## src/rtl/seq_nonrestoring_divider.sv

```systemverilog
// Iterative non-restoring divider: one quotient bit per clock, valid/ready on both sides.
// Define DIV_SIGNED_EN for two's-complement operands (truncating division).
module seq_nonrestoring_divider #(
    parameter  int W     = 8,
    localparam int CNT_W = $clog2(W + 1)
) (
    input  logic         i_clk,
    input  logic         i_rst,
    input  logic         i_valid,
    output logic         o_ready,
    input  logic [W-1:0] i_dividend,
    input  logic [W-1:0] i_divisor,
    output logic         o_valid,
    input  logic         i_ready,
    output logic [W-1:0] o_quotient,
    output logic [W-1:0] o_remainder,
    output logic         o_dbz
);

    typedef enum logic [1:0] {S_IDLE, S_CALC, S_FIX, S_DONE} state_t;

    state_t         state_q;
    logic [W:0]     p_q;
    logic [W-1:0]   quo_q;
    logic [W-1:0]   den_q;
    logic [W-1:0]   dvd_q;
    logic [CNT_W-1:0] cnt_q;
    logic           dbz_q;

    logic [W:0]     p_shl, den_ext, p_d;
    logic [W-1:0]   rem_fix, q_res, r_res;
    logic [W-1:0]   dvd_in, dvs_in;

`ifdef DIV_SIGNED_EN
    logic neg_quo_q, neg_rem_q;
`endif

    // Operand magnitudes fed into the unsigned core
    always_comb begin
        dvd_in = i_dividend;
        dvs_in = i_divisor;
`ifdef DIV_SIGNED_EN
        if (i_dividend[W-1]) dvd_in = ~i_dividend + W'(1);
        if (i_divisor[W-1])  dvs_in = ~i_divisor + W'(1);
`endif
    end

    always_comb begin
        p_shl   = {p_q[W-1:0], quo_q[W-1]};
        den_ext = {1'b0, den_q};
        p_d     = p_q[W] ? (p_shl + den_ext) : (p_shl - den_ext);
        // Final remainder lies in [0,D), so W-bit modular add is exact
        rem_fix = p_q[W] ? (p_q[W-1:0] + den_q) : p_q[W-1:0];
        q_res   = quo_q;
        r_res   = rem_fix;
`ifdef DIV_SIGNED_EN
        if (neg_quo_q) q_res = ~quo_q + W'(1);
        if (neg_rem_q) r_res = ~rem_fix + W'(1);
`endif
        if (dbz_q) begin
            q_res = '1;
            r_res = dvd_q;
        end
    end

    always_ff @(posedge i_clk) begin
        if (i_rst) begin
            state_q     <= S_IDLE;
            p_q         <= '0;
            quo_q       <= '0;
            den_q       <= '0;
            dvd_q       <= '0;
            cnt_q       <= '0;
            dbz_q       <= 1'b0;
            o_ready     <= 1'b1;
            o_valid     <= 1'b0;
            o_quotient  <= '0;
            o_remainder <= '0;
            o_dbz       <= 1'b0;
`ifdef DIV_SIGNED_EN
            neg_quo_q   <= 1'b0;
            neg_rem_q   <= 1'b0;
`endif
        end else begin
            case (state_q)
                S_IDLE: begin
                    if (i_valid && o_ready) begin
                        quo_q   <= dvd_in;
                        den_q   <= dvs_in;
                        dvd_q   <= i_dividend;
                        p_q     <= '0;
                        cnt_q   <= CNT_W'(W);
                        dbz_q   <= (i_divisor == '0);
                        o_ready <= 1'b0;
                        state_q <= S_CALC;
`ifdef DIV_SIGNED_EN
                        neg_quo_q <= i_dividend[W-1] ^ i_divisor[W-1];
                        neg_rem_q <= i_dividend[W-1];
`endif
                    end
                end
                S_CALC: begin
                    p_q   <= p_d;
                    quo_q <= {quo_q[W-2:0], ~p_d[W]};
                    cnt_q <= cnt_q - CNT_W'(1);
                    if (cnt_q == CNT_W'(1)) state_q <= S_FIX;
                end
                S_FIX: begin
                    o_quotient  <= q_res;
                    o_remainder <= r_res;
                    o_dbz       <= dbz_q;
                    o_valid     <= 1'b1;
                    state_q     <= S_DONE;
                end
                S_DONE: begin
                    if (i_ready) begin
                        o_valid <= 1'b0;
                        o_ready <= 1'b1;
                        state_q <= S_IDLE;
                    end
                end
                default: state_q <= S_IDLE;
            endcase
        end
    end

endmodule

```

## config.mk

```make
export PLATFORM = ihp-sg13g2
export DESIGN_NAME = seq_nonrestoring_divider
export DESIGN_NICKNAME = d
export VERILOG_FILES = /design/src/rtl/seq_nonrestoring_divider.sv
export SDC_FILE = /design/constraint.sdc
export NUM_CORES = 1
export LEC_CHECK = 0
export ABC_AREA = 1
export BUFFER_PORTS_ARGS = -buffer_cell sg13g2_buf_4
export CORE_ASPECT_RATIO = 0.9
export CORE_MARGIN = 24
export CORE_UTILIZATION = 45
export DETAILED_ROUTE_END_ITERATION = 7
export PLACE_DENSITY_LB_ADDON = 0.05
export SYNTH_ARGS = -nofsm -noshare
export SYNTH_HDL_FRONTEND = slang
export SYNTH_SLANG_ARGS = --single-unit
export TNS_END_PERCENT = 50
```

## constraint.sdc

```tcl
create_clock -name i_clk -period 3 [get_ports i_clk]
set_clock_uncertainty 0.1 [all_clocks]
set_input_delay 0 -clock i_clk [delete_from_list [all_inputs] [get_ports i_clk]]
set_output_delay 0 -clock i_clk [all_outputs]
set_load 0.01 [all_outputs]
```

Yosys cells after proc, flatten, opt, wreduce, memory -nomap -nowiden. Cells that the tools add are included.

Memory bits (writable): 0. Latch bits: 0. Memories: 0. Input port bits: 20. Register bits: 59. Bits in read-only memories: 0.

Magnitude comparators: 0. Bitwise operators: 1. Muxes and demuxes: 19. Equal/unequal tests: 7. Divide/modulo/power cells: 0. Reductions and logical operators: 11. Add/sub/neg operators: 4. Multiply operators: 0. Shift-type cells: 0.

Operators with widths (count): 2-to-1 mux 8 bit (4); 2-to-1 mux 9 bit (2); case mux 9 bit (2 select lines) (1); case mux 8 bit (2 select lines) (1); adder 9 x 8 -> 9 bit (1); subtractor 9 x 8 -> 9 bit (1); adder 8 bit (1); logical NOT 8 bit (1); case mux 2 bit (4 select lines) (1); case mux 4 bit (2 select lines) (1); 2-to-1 mux 2 bit (3); != test 2 bit, second input constant (3); AND reduction 2 bit (3); AND reduction 3 bit (2); nonzero test 2 bit (3); equality test 2 bit, second input constant (2); equality test 4 x 1 -> 1 bit, second input constant (1); 2-to-1 mux 4 bit (1); case mux 1 bit (2 select lines) (2); subtractor 4 x 1 -> 4 bit, second input constant (1); 2-to-1 mux 1 bit (3); equality test 2 x 1 -> 1 bit, second input constant (1); logical NOT 2 bit (1); logical AND 1 bit (1); NOT 1 bit (1).

Depth between registers and ports, before layout. Gate-level depths: netlist of the first run.

Depth in word-level cells: 4. Gate-level depth with buffers: 20.

Worst setup path after synthesis of the first run. OpenSTA, ideal clock, no wires.

Path kind: flip-flop to flip-flop. From: register den_q[0]. To: register quo_q[0]. Stages on the path, launching flop included: 19. Data required time: 2.774 ns. Arrival: 1.403 ns. Path slack: 1.372 ns. Buffers on the path: 0. Path through: dfrbpq_1 -> nor2_2 -> nor2b_2 -> xnor2_1 -> xnor2_1 -> o21ai_1 -> nand2_1 -> nand2_2 -> nand2_2 -> nand2_2 -> nand2_2 -> nand2_2 -> nand2_2 -> nand2_2 -> nand2_2 -> nand3_1 -> nand3_1 -> nand2_1 -> a21oi_1.

Longest elaborated chain between the ends: 4. Elaborated cells between the ends (all ways): 5.

Ends and longest elaborated chain: start: declaration (RTL line 25) `logic [W-1:0] den_q;`; start signal: assignment (RTL line 89) `den_q <= dvs_in;`; subtractor 9 x 8 -> 9 bit or adder 9 x 8 -> 9 bit (tied branches) (RTL line 51) `p_d = p_q[W] ? (p_shl + den_ext) : (p_shl - den_ext);`; 2-to-1 mux 9 bit * (RTL line 51); NOT 1 bit * (RTL line 104) `quo_q <= {quo_q[W-2:0], ~p_d[W]};`; case mux 8 bit (2 select lines) * (RTL line 85) `case (state_q)`; end signal: assignment (RTL line 88) `quo_q <= dvd_in;`; end signal: assignment (RTL line 104); end: declaration (RTL line 24) `logic [W-1:0] quo_q;`.

Mark *: on every way between the ends. The rest lies on a longest branch, timed or not. A chain may end at the register's enable or synchronous reset.

Worst setup path after layout of the first run.
From: register p_q[8]. To: register quo_q[0].

Longest elaborated chain between the ends: 3.

Ends and longest elaborated chain: start: declaration (RTL line 23) `logic [W:0] p_q;`; start signal: assignment (RTL line 103) `p_q <= p_d;`; 2-to-1 mux 9 bit (RTL line 51); NOT 1 bit (RTL line 104); case mux 8 bit (2 select lines) (RTL line 85).

No other way between the ends.

==> summary.md, run 1 <==
| Metric | Value |
|---|---|
| Status | finished with violations |
| Failing checks | fanout limit |
| Grt total ovfl | 0 |
| Type of the worst setup path | flip-flop to flip-flop |
| Tightest Pin Transition | ~0.38 ns |
| DRT Pass-1 Iters | 4 |
| Final nets | around 570 |
| Leakage power | between 300 and 400 nW |
| CTS tree | done |
| Critical Path Max Stage Delay | about 0.26 ns |
| CTS H-tree lvls | 4 |
| Worst-Skew Late Latency | around 0.33 ns |
| Setup crit start kind | flip-flop |
| DIE AREA | around 26000 um2 |
| Ys Warns | 1 |
| Buffers plus inverters on the worst setup path | 2 |
| Worst min path class | input pin to flip-flop |
| WL final | roughly 12000 um |
| Cell count after placement | 505 |
| Synth Flop Type | dfrbpq_1 |
| Layout Cells excl Fill | 548 |
| FP Rows | 28 |
| DP HPWL | around 9000 um |
| Avg Vias per Cell | ~5.5 |
| CP max-delay cell | dfrbpq_1 |
| Root Driver | buf_4 |
| CP cell instances | buf_1, inv_4, nor2b_2, xnor2_1, xnor2_1, o21ai_1, nand2_1, nand2_2, nand2_2, nand2_2, nand2_2, nand2_2, nand2_2, nand2_2, nand2_2, nand3_1, nand3_1, nand2_1, a21oi_1 |
| WP data arrival | about 2.2 ns |
| Share of the synthesized area in the top cell type | roughly 50% |
| Port bufs | 38 |
| Maximum clock rate | 0.4849 GHz |
| Unrepaired setup endpoints after global routing | false |
| GRT Resource Usage Total | 6.473% |
| CTS Buf Count | 17 |
| Max-fanout violation count | 1 |
| Pin count of the biggest net entering global routing | 17 |
| DIE HEIGHT | approximately 160 um |
| Most frequent CP cell | nand2_2 |
| Post-DRT Antenna Nets | 0 |
| Top Ports | 39 |
| Initial core utilization | 46.27% |
| Register area share after synthesis | 49.18% |
| Cell family with the largest share of critical-path delay | simple AND/OR/NAND/NOR gates |
| Vias in the first global route | 3107 |
| Cts repair resizes | 0 |
| Setup crit end kind | flip-flop |
| Leading post-synthesis cells by cell area | dfrbpq_1, a21oi_1, o21ai_1 |
| DRC marker count from the first detailed-route iteration | around 180 |
| Die width | approximately 170 um |
| Max_slew headroom | between 80% and 90% |
| Core Box Area | 12700 um2 |
| Final Critical Period | 2.062 ns |
| Post-Syn Instances | between 400 and 500 |
| Ratio of cells with drive above 1 in the final layout | approximately an eighth |
| Power per Cell Area | 337.3 nW/um2 |
| Vias post-DR | roughly 3k |
| Seq cells post-synth | 59 |
| Tap cells | 0 |
| Clk buf depth | 2 |
| Final Hold Viols | 0 |
| Biggest area consumer among synthesized cells | dfrbpq_1 |
| ANT cells | 0 |
| Clk slew on worst S/H paths | about 0.030 ns |
| Initial antenna violation count | 0 |
| Final period util | roughly 70% |
| Setup-failing EPs final | 0 |
| Clock sink count | a little under 60 |
| RePlAce Congestion | about 0.49 |
| Slew Viols, Final | 0 |
| Post-Syn Area | between 5000 and 6000 um2 |
| CP max FO | 8 |
| Setup TNS | 0 ns |
| DP Area | around 7000 um2 |
| Fin area | roughly 7700 um2 |
| Count of cell types in the netlist | 22 |
| VDD IR-drop max | between 0.003 and 0.004 V |
| Max-cap violation count | 0 |
| Drt wl/cell | between 20 and 25 um |
| Remaining DRCs | 0 |
| First-pass GRT wire length | between 15000 and 20000 um |
| Average cell area after synthesis | 14.62 um2 |
| Worst Path Required | a little over 3 ns |
| Layout area overhead | 30.38% |
==> path summary, 6_finish.rpt <==
check | startpoint | to | slack, ns | depth (start not counted)
min | i_rst | cnt_q[3]$_SDFFE_PP0P_ | 0.1 | 3
max | p_q[8]$_SDFFE_PP0P_ | quo_q[0]$_SDFFE_PP0P_ | 0.94 | 19
max reg2reg | p_q[8]$_SDFFE_PP0P_ | quo_q[0]$_SDFFE_PP0P_ | 0.94 | 19
min reg2reg | dvd_q[7]$_SDFFE_PP0P_ | dvd_q[7]$_SDFFE_PP0P_ | 0.20 | 2
==> Yosys cell counts (6+ instances only) <==
| master | count |
|---|---|
| nand3_1 | 8 |
| o21ai_1 | 66 |
| xor2_1 | 6 |
| xnor2_1 | 19 |
| nand2_1 | 45 |
| a21oi_1 | 86 |
| buf_1 | 17 |
| inv_1 | 44 |
| nor2_1 | 20 |
| nand2_2 | 9 |
| dfrbpq_1 | 59 |
==> cell families (layout without fill, tap and decap cells) <==
group,Yosys count,after routing,synth area share (%)
compound gates,158,158,24.73
simple gates,97,97,13.43
xor+xnor,25,25,6.175
flops,59,59,49.18
other cells,1,59,0.1235
buf+inv,62,150,6.360
==> registers in the layout, summed over array words and instances (netlist names) <==
register,flops
p_q,9
cnt_q,4
o_remainder,8
o_valid,1
o_quotient,8
dvd_q,8
den_q,8
state_q,2
quo_q,8
o_dbz,1
dbz_q,1
o_ready,1
==> tightest hold or removal path: stages <==
cell and delay (ns):
dlygate4sd3_1 0.35, buf_4 0.11, a21oi_1 0.03
==> cells in the final DEF, fill, tap and decap left out <==
cell,synthesis,routed
buf_1,17,24
buf_8,0,16
inv_4,1,1
a22oi_1,1,1
a21o_1,5,5
xnor2_1,19,19
xor2_1,6,6
nand3_1,8,8
inv_1,44,49
nor2b_1,3,3
dfrbpq_1,59,59
tiehi,1,59
nand2_1,45,45
dlygate4sd3_1,0,21
a21oi_1,86,86
nand4_1,1,1
nand2_2,9,9
nor2b_2,1,1
o21ai_1,66,66
buf_4,0,39
nor3_1,2,2
nor4_1,2,2
nand2b_1,5,5
nor2_2,1,1
nor2_1,20,20
==> repair_timing <==
item / 4_1_cts / 5_1_grt
hold buffers: 21 / 0
hold endpoints to repair: 46 / 0
setup buffers: 0 / 0
==> area by class of cell <==
| type | instances | area [um2] |
|---|---|---|
| fillers | 712 | 5039 |
| flip-flops and latches | 59 | 2890 |
| multi-input cells | 280 | 2605 |
| repair buffers | 83 | 1069 |
| tie cells | 59 | 428.2 |
| clock buffers | 17 | 391.9 |
| inverters | 45 | 250.4 |
| clock inverters | 5 | 27.22 |
==> per-stage QoR <==
stage | utilization [%] | setup slack (ns) | power, W | hold slack (ns)
finish | 60.33 | 0.9376 | 0.002585 | 0.09863
CTS | 60.33 | 0.9559 | 0.002598 | 0.07879
detailed placement | 54.33 | 0.9684 | 0.001931 | 0.05822
global placement | 54.33 | 1.048 | 0.001921 | 0.05767
floorplan | - | 1.372 | 0.001743 | -0.0004962
global route | 60.33 | 0.7629 | 0.002726 | 0.08334
==> power breakdown <==
group / switching, W / internal (W)
clock network: 0.000232 / 0.000406
logic: 0.000357 / 0.000255
registers: 0.0000827 / 0.00125
total: 0.000672 / 0.00191
==> metal layers <==
layer	wire, um	vias to the layer above	global-route usage, %
Metal3	5371	55	10.49
Metal5	0	-	0
Metal4	218	0	0.05218
Metal2	6310	1330	16.02
Metal1	-	1616	-
Note: power is estimated with default switching activity, not from simulation.
==> inputs of run 2 (changes only) <==
- clock period: 3 -> 1.7 ns (I/O delays scaled with it)
==> run 2 against run 1 <==
  * The run ends with fanout limit, setup timing unresolved
  * Register-to-register slack got worse by 0.95 ns
  * Flip-flop and latch count unchanged
  * Sequential share of layout area is 1.2 points lower
  * Hold slack improved by 0.010 ns
  * Sequential power is 77% higher
  * Worst setup slack got worse by 0.95 ns
  * Wire length rose by 3.6%
  * Core utilization rose by 2.1 points
  * Fmax rose by 20%
  * Cell count grew 6.0%
  * Via count is 4.7% higher
  * Critical path type unchanged
==> summary.md, run 2 (same netlist as run 1, synthesis figures left out) <==
| Metric | Value |
|---|---|
| Leakage power | 344.6 nW (-3.1%) |
| GRT Resource Usage Total | 6.706% (+0.23 points) |
| Final Hold Viols | 0 (unchanged) |
| Type of the worst setup path | flip-flop to flip-flop |
| Most frequent CP cell | nand3_1 |
| ANT cells | 0 (unchanged) |
| CTS tree | done |
| Maximum clock rate | 0.5840 GHz (+20%) |
| Root Driver | buf_4 |
| Post-DRT Antenna Nets | 0 (unchanged) |
| Utilization after layout | 62.46% (+2.1 points) |
| Remaining DRCs | 0 (unchanged) |
| CP max FO | 4 (-4) |
| CTS H-tree lvls | 4 (unchanged) |
| Most common cell after layout, fill and taps aside | a21oi_1 |
| Final nets | 598 (+5.8%) |
| Cell count after placement | 529 (+4.8%) |
| Tot Pwr | 0.004696 W (+82%) |
| Core Box Area | 12700 um2 (unchanged) |
| Avg Vias per Cell | 5.410 (-1.2%) |
| DIE AREA | 26350 um2 (unchanged) |
| Worst hold slack | 0.1087 ns (+0.01005 ns) |
| Hold path startpoint | i_rst |
| DP HPWL | 9216 um (+1.9%) |
| Clk buf depth | 2 (unchanged) |
| Max reg flops | 9 (unchanged) |
| Pin count of the biggest net entering global routing | 17 (unchanged) |
| Top Ports | 39 (unchanged) |
| Vias post-DR | 3143 (+4.7%) |
| Dpl ws | -0.04685 ns (-1.015 ns) |
| Worst min path class | input pin to flip-flop |
| FP Rows | 28 (unchanged) |
| Tightest Pin Transition | 0.3076 ns (-0.06845 ns) |
| CTS Buf Count | 17 (unchanged) |
| Final Critical Period | 1.712 ns (-0.3500 ns) |
| DRC marker count from the first detailed-route iteration | 198 (+11%) |
| Power per Cell Area | 592.0 nW/um2 (+76%) |
| Max_slew headroom | 87.73% (+2.7 points) |
| Ratio of cells with drive above 1 in the final layout | 13.25% (+1.0 points) |
| Max-fanout violation count | 1 (unchanged) |
| Worst Path Required | 1.80 ns (-1.31 ns) |
| Tap cells | 0 (unchanged) |
| Die width | 168.5 um (unchanged) |
| Hold Path Cell Cnt | 3 (unchanged) |
| Setup crit end kind | flip-flop |
| VDD IR-drop max | 0.007884 V (+100%) |
| Max-cap violation count | 0 (unchanged) |
| Final period util | 100.7% (+32 points) |
| RePlAce Congestion | 0.4919 (+0.68%) |
| Failing checks | fanout limit, setup timing |
| Cell family with the largest share of critical-path delay | simple AND/OR/NAND/NOR gates |
| Clock sink count | 59 (unchanged) |
| Layout Cells excl Fill | 581 (+6.0%) |
| Layout area overhead | 34.98% |
| Setup crit start kind | flip-flop |
| Clk slew on worst S/H paths | 0.03 ns (about the same) |
| DIE HEIGHT | 156.4 um (unchanged) |
| Initial core utilization | 46.27% (unchanged) |
| Reg2reg end | quo_q[0]$_SDFFE_PP0P_ |
| Worst-Skew Late Latency | 0.33 ns (about the same) |
| WL final | 12320 um (+3.6%) |
| Hold Path End | o_dbz$_SDFFE_PP0P_ |
| Register-to-Register Path Depth | 12 (-7) |
| Initial antenna violation count | 0 (unchanged) |
| Status | finished with violations |
| CP max-delay cell | dfrbpq_2 |
| Critical Path Max Stage Delay | 0.20 ns (-0.06 ns) |
| Setup ws final | -0.01239 ns (-0.9500 ns) |
| Top reg by flops | p_q |
| Grt total ovfl | 0 (unchanged) |
| Unrepaired setup endpoints after global routing | true |
| Vias in the first global route | 3148 (+1.3%) |
| WP data arrival | 1.82 ns (-0.36 ns) |
| DRT Pass-1 Iters | 4 (unchanged) |
| Slew Viols, Final | 0 (unchanged) |
| Port bufs | 38 (unchanged) |
| R2r setup slk | -0.01 ns (-0.95 ns) |
| Setup-failing EPs final | 1 (+1) |
| Drt wl/cell | 21.21 um (-2.3%) |
| CP cell instances | nor2_2, nand3_1, o21ai_1, o21ai_1, a21oi_2, xnor2_1, xnor2_1, nand2_2, nand3_1, nand3_1, nand2_1, a21oi_1 |
| First-pass GRT wire length | 19760 um (+3.4%) |
| Buffers plus inverters on the worst setup path | 0 (-2) |
| RR Startpoint | den_q[1]$_SDFFE_PP0P_ |
| Most frequent cells in the layout | a21oi_1, o21ai_1, tiehi |
==> run 2: cell types whose count changed in the layout (fill, tap and decap cells not counted) <==
cell      before  now
buf_1         24   54
a21oi_1       86   83
a21oi_2        0    3
buf_2          0    3
dfrbpq_1      59   57
dfrbpq_2       0    2
inv_1         49   48
inv_2          0    1
nand2_1       45   44
nand2_2        9   10
==> run 2: routing by layer <==
| metal | vias to the layer above | wire, um | track usage, % |
|---|---|---|---|
| Metal3 | 51 | 5468 | 10.53 |
| Metal1 | 1685 | - | - |
| Metal2 | 1407 | 6602 | 16.94 |
| Metal5 | - | 0 | 0 |
| Metal4 | 0 | 252 | 0.1565 |
==> run 2: stage by stage <==
stage               cell area (um2)  TNS (ns)
floorplan                      6298         0
global placement               7080  -0.02760
detailed placement             7080  -0.07246
CTS                            7889         0
global route                   7933   -0.4775
finish                         7933  -0.01239
==> run 2: where the power goes <==
group          internal (W)  total [W]  switching (W)
Clock              0.000716    0.00113       0.000415
Sequential          0.00221    0.00235       0.000136
Combinational      0.000530    0.00122       0.000689
==> run 2: how the worst max path moves through the flow <==
stage / from / depth (start not counted) / slack [ns] / end
after floorplan: den_q[0]$_SDFFE_PP0P_ / 18 / 0.07 / quo_q[0]$_SDFFE_PP0P_
after global placement: den_q[1]$_SDFFE_PP0P_ / 12 / -0.02 / quo_q[0]$_SDFFE_PP0P_
after detailed placement: den_q[1]$_SDFFE_PP0P_ / 12 / -0.05 / quo_q[0]$_SDFFE_PP0P_
after CTS: den_q[1]$_SDFFE_PP0P_ / 13 / 0.007 / quo_q[0]$_SDFFE_PP0P_
after global routing: den_q[1]$_SDFFE_PP0P_ / 13 / -0.14 / quo_q[0]$_SDFFE_PP0P_
final: den_q[1]$_SDFFE_PP0P_ / 12 / -0.01 / quo_q[0]$_SDFFE_PP0P_
==> run 2: timing repair <==
item,CTS,global route
setup endpoints to repair,3,4
hold buffers,21,0
resized for setup,3,4
pin swaps,5,9
endpoints found under the hold margin,38,0
setup buffers,5,5
==> run 2: area by class of cell <==
class	count	area (um2)
Inverter	45	252.2
Multi-Input combinational cell	280	2625
Fill cell	686	4768
Timing Repair Buffer	116	1314
Clock buffer	17	391.9
Sequential cell	59	2894
Tie cell	59	428.2
Clock inverter	5	27.22
==> run 2: worst reg2reg max path, stage by stage (launching register included) <==
cell      delay, ns
dfrbpq_2       0.20
nor2_2         0.09
nand3_1        0.14
o21ai_1        0.18
o21ai_1        0.13
a21oi_2        0.09
xnor2_1        0.14
xnor2_1        0.16
nand2_2        0.08
nand3_1        0.05
nand3_1        0.11
nand2_1        0.07
a21oi_1        0.06
==> inputs of run 3 (changes only) <==
- RECOVER_POWER: not set -> 100
==> run 3 against run 2 <==
  * Register-to-register slack about the same
  * Critical path type unchanged
  * Total power is 0.62% lower
  * First-iteration DRC count up 14%
  * Cell area down 0.87%
  * Sequential share of layout area up 0.32 points
  * Sequential power about the same
  * The run still ends with fanout limit, setup timing unresolved
  * Cell count did not move
  * Count of clock-buffer cells in the layout stayed put
  * Fmax rose by 0.16%
  * Non-clock buffer count is the same
  * Combinational power about the same
==> summary.md, run 3 (same netlist as run 1, synthesis figures left out) <==
| Metric | Value |
|---|---|
| Status | finished with violations |
| Failing checks | fanout limit, setup timing |
| Final period util | 100.6% (-0.16 points) |
| Type of the worst setup path | flip-flop to flip-flop |
| DIE HEIGHT | 156.4 um (unchanged) |
| CTS Buf Count | 17 (unchanged) |
| Final Hold Viols | 0 (unchanged) |
| Avg Vias per Cell | 5.406 (about the same) |
| Tot Pwr | 0.004667 W (-0.62%) |
| Setup crit end kind | flip-flop |
| VDD IR-drop max | 0.007264 V (-7.9%) |
| Reg2reg end | quo_q[0]$_SDFFE_PP0P_ |
| First-pass GRT wire length | 19760 um (unchanged) |
| R2r setup slk | -0.01 ns (about the same) |
| Clk buf depth | 2 (unchanged) |
| Worst min path class | input pin to flip-flop |
| Core Box Area | 12700 um2 (unchanged) |
| DP HPWL | 9216 um (unchanged) |
| Port bufs | 38 (unchanged) |
| Remaining DRCs | 0 (unchanged) |
| Tightest Pin Transition | 0.3073 ns (-0.0002618 ns) |
| P_int | 0.003433 W (-0.68%) |
| Max-cap violation count | 0 (unchanged) |
| Maximum clock rate | 0.5849 GHz (+0.16%) |
| Clk pwr share | 24.2% (about the same) |
| CP max FO | 4 (unchanged) |
| Root Driver | buf_4 |
| RePlAce Congestion | 0.4919 (unchanged) |
| Clk slew on worst S/H paths | 0.03 ns (about the same) |
| Max_slew headroom | 87.74% (about the same) |
| Register-to-Register Path Depth | 12 (unchanged) |
| Pin count of the biggest net entering global routing | 17 (unchanged) |
| Setup-failing EPs final | 1 (unchanged) |
| RR Startpoint | den_q[1]$_SDFFE_PP0P_ |
| Most frequent cells in the layout | a21oi_1, o21ai_1, buf_1 |
| Power share of the sequential group | 50.2% (+0.2 points) |
| Drt wl/cell | 21.21 um (about the same) |
| Layout Cells excl Fill | 581 (unchanged) |
| Fillcell total | 695 (+1.3%) |
| Critical Path Sink | quo_q[0]$_SDFFE_PP0P_ |
| Tap cells | 0 (unchanged) |
| Leakage power | 343.9 nW (-0.21%) |
| Worst-Skew Late Latency | 0.33 ns (about the same) |
| Slew Viols, Final | 0 (unchanged) |
| Switching part of the total power | 26.45% (+0.045 points) |
| CTS H-tree lvls | 4 (unchanged) |
| Multi-input combinational cell area | 2625 um2 (unchanged) |
| Setup TNS | -0.009656 ns (+0.002736 ns) |
| Die width | 168.5 um (unchanged) |
| Grt total ovfl | 0 (unchanged) |
| Top reg by flops | p_q |
| Register area | 2894 um2 (unchanged) |
| Ratio of cells with drive above 1 in the final layout | 9.639% (-3.6 points) |
| Setup ws final | -0.009656 ns (+0.002736 ns) |
| Initial antenna violation count | 0 (unchanged) |
| Layout area overhead | 33.81% |
| DRC marker count from the first detailed-route iteration | 225 (+14%) |
| Comb power frac | 25.6% (-0.4 points) |
| Clock sink count | 59 (unchanged) |
| Cell count after placement | 529 (unchanged) |
| ANT cells | 0 (unchanged) |
| Worst Path Required | 1.80 ns (about the same) |
| Initial core utilization | 46.27% (unchanged) |
| Unrepaired setup endpoints after global routing | true |
| Setup crit start kind | flip-flop |
| CTS tree | done |
| Max reg flops | 9 (unchanged) |
| WL final | 12320 um (about the same) |
| DRT Pass-1 Iters | 4 (unchanged) |
| Most common cell after layout, fill and taps aside | a21oi_1 |
| WP data arrival | 1.81 ns (about the same) |
| Post-DRT Antenna Nets | 0 (unchanged) |
| Final Critical Period | 1.710 ns (-0.002736 ns) |
| FP Rows | 28 (unchanged) |
| CP startpoint | den_q[1]$_SDFFE_PP0P_ |
| GRT Resource Usage Total | 6.706% (unchanged) |
| Max-fanout violation count | 1 (unchanged) |
| Vias in the first global route | 3148 (unchanged) |
| P_sw | 0.001234 W (-0.45%) |
| Power per Cell Area | 593.5 nW/um2 (+0.25%) |
| DIE AREA | 26350 um2 (unchanged) |
| Top Ports | 39 (unchanged) |
| Vias post-DR | 3141 (-0.064%) |
| Final nets | 598 (unchanged) |
[run 3: cell types whose count changed in the layout (fill, tap and decap cells not counted), sizes merged]
cell and change:
buf -10, dlygate4sd2 +10
[run 3: routing by layer]
layer | up-vias | track usage, % | routed length (um)
Metal2 | 1406 | 16.94 | 6520
Metal5 | - | 0 | 0
Metal4 | 0 | 0.1565 | 322
Metal3 | 52 | 10.53 | 5479
Metal1 | 1683 | - | -
[run 3: how the worst min path moves through the flow]
stage / startpoint / endpoint / slack [ns] / cells after the start
4_1_cts: i_rst / o_dbz$_SDFFE_PP0P_ / 0.10 / 3
2_1_floorplan: i_divisor[4] / den_q[4]$_SDFFE_PP0P_ / -0.0005 / 2
3_3_place_gp: i_rst / o_valid$_SDFFE_PP0P_ / 0.06 / 2
3_5_place_dp: i_rst / o_valid$_SDFFE_PP0P_ / 0.06 / 2
5_1_grt: i_rst / o_dbz$_SDFFE_PP0P_ / 0.1 / 3
6_report: i_rst / o_dbz$_SDFFE_PP0P_ / 0.11 / 3
[run 3: final cells by class]
type	count	area share, %
inverter	45	3.207
clock inverter	5	0.3461
tie	59	5.445
sequential	59	36.80
multi-input combinational	280	33.39
clock buffer	17	4.984
timing repair buffer	116	15.83
[run 3: stage by stage]
| stage | hold WS (ns) | worst slack [ns] | cell area (um2) | utilization [%] |
|---|---|---|---|---|
| 6_report | 0.1101 | -0.009656 | 7864 | 61.91 |
| 4_1_cts | 0.1013 | 0.007044 | 7889 | 62.11 |
| 2_1_floorplan | -0.0004962 | 0.07154 | 6298 | - |
| 5_1_grt | 0.09850 | -0.1426 | 7864 | 61.91 |
| 3_3_place_gp | 0.05791 | -0.02367 | 7080 | 55.74 |
| 3_5_place_dp | 0.05971 | -0.04685 | 7080 | 55.74 |
[run 3: critical path, cell delays in order, from the launching register on]
cell and delay (ns):
dfrbpq_2 0.20, nor2_2 0.09, nand3_1 0.14, o21ai_1 0.18
o21ai_1 0.13, a21oi_2 0.09, xnor2_1 0.14, xnor2_1 0.16
nand2_2 0.08, nand3_1 0.05, nand3_1 0.11, nand2_1 0.07
a21oi_1 0.06
[run 3: repair_timing]
item,in CTS,in global routing
resized for setup,3,4
endpoints found under the setup margin,3,4
hold buffers,21,0
setup buffers,5,5
endpoints found under the hold margin,38,0
pin swaps,5,9
[run 3: power by group through the flow]
stage | Combinational [W] | Sequential (W) | Clock [W]
final | 0.00120 | 0.00234 | 0.00113
after global routing | 0.00135 | 0.00237 | 0.00123
after CTS | 0.00119 | 0.00235 | 0.00115
after detailed placement | 0.00110 | 0.00236 | 0
after global placement | 0.00110 | 0.00236 | 0
after floorplan | 0.000738 | 0.00234 | 0
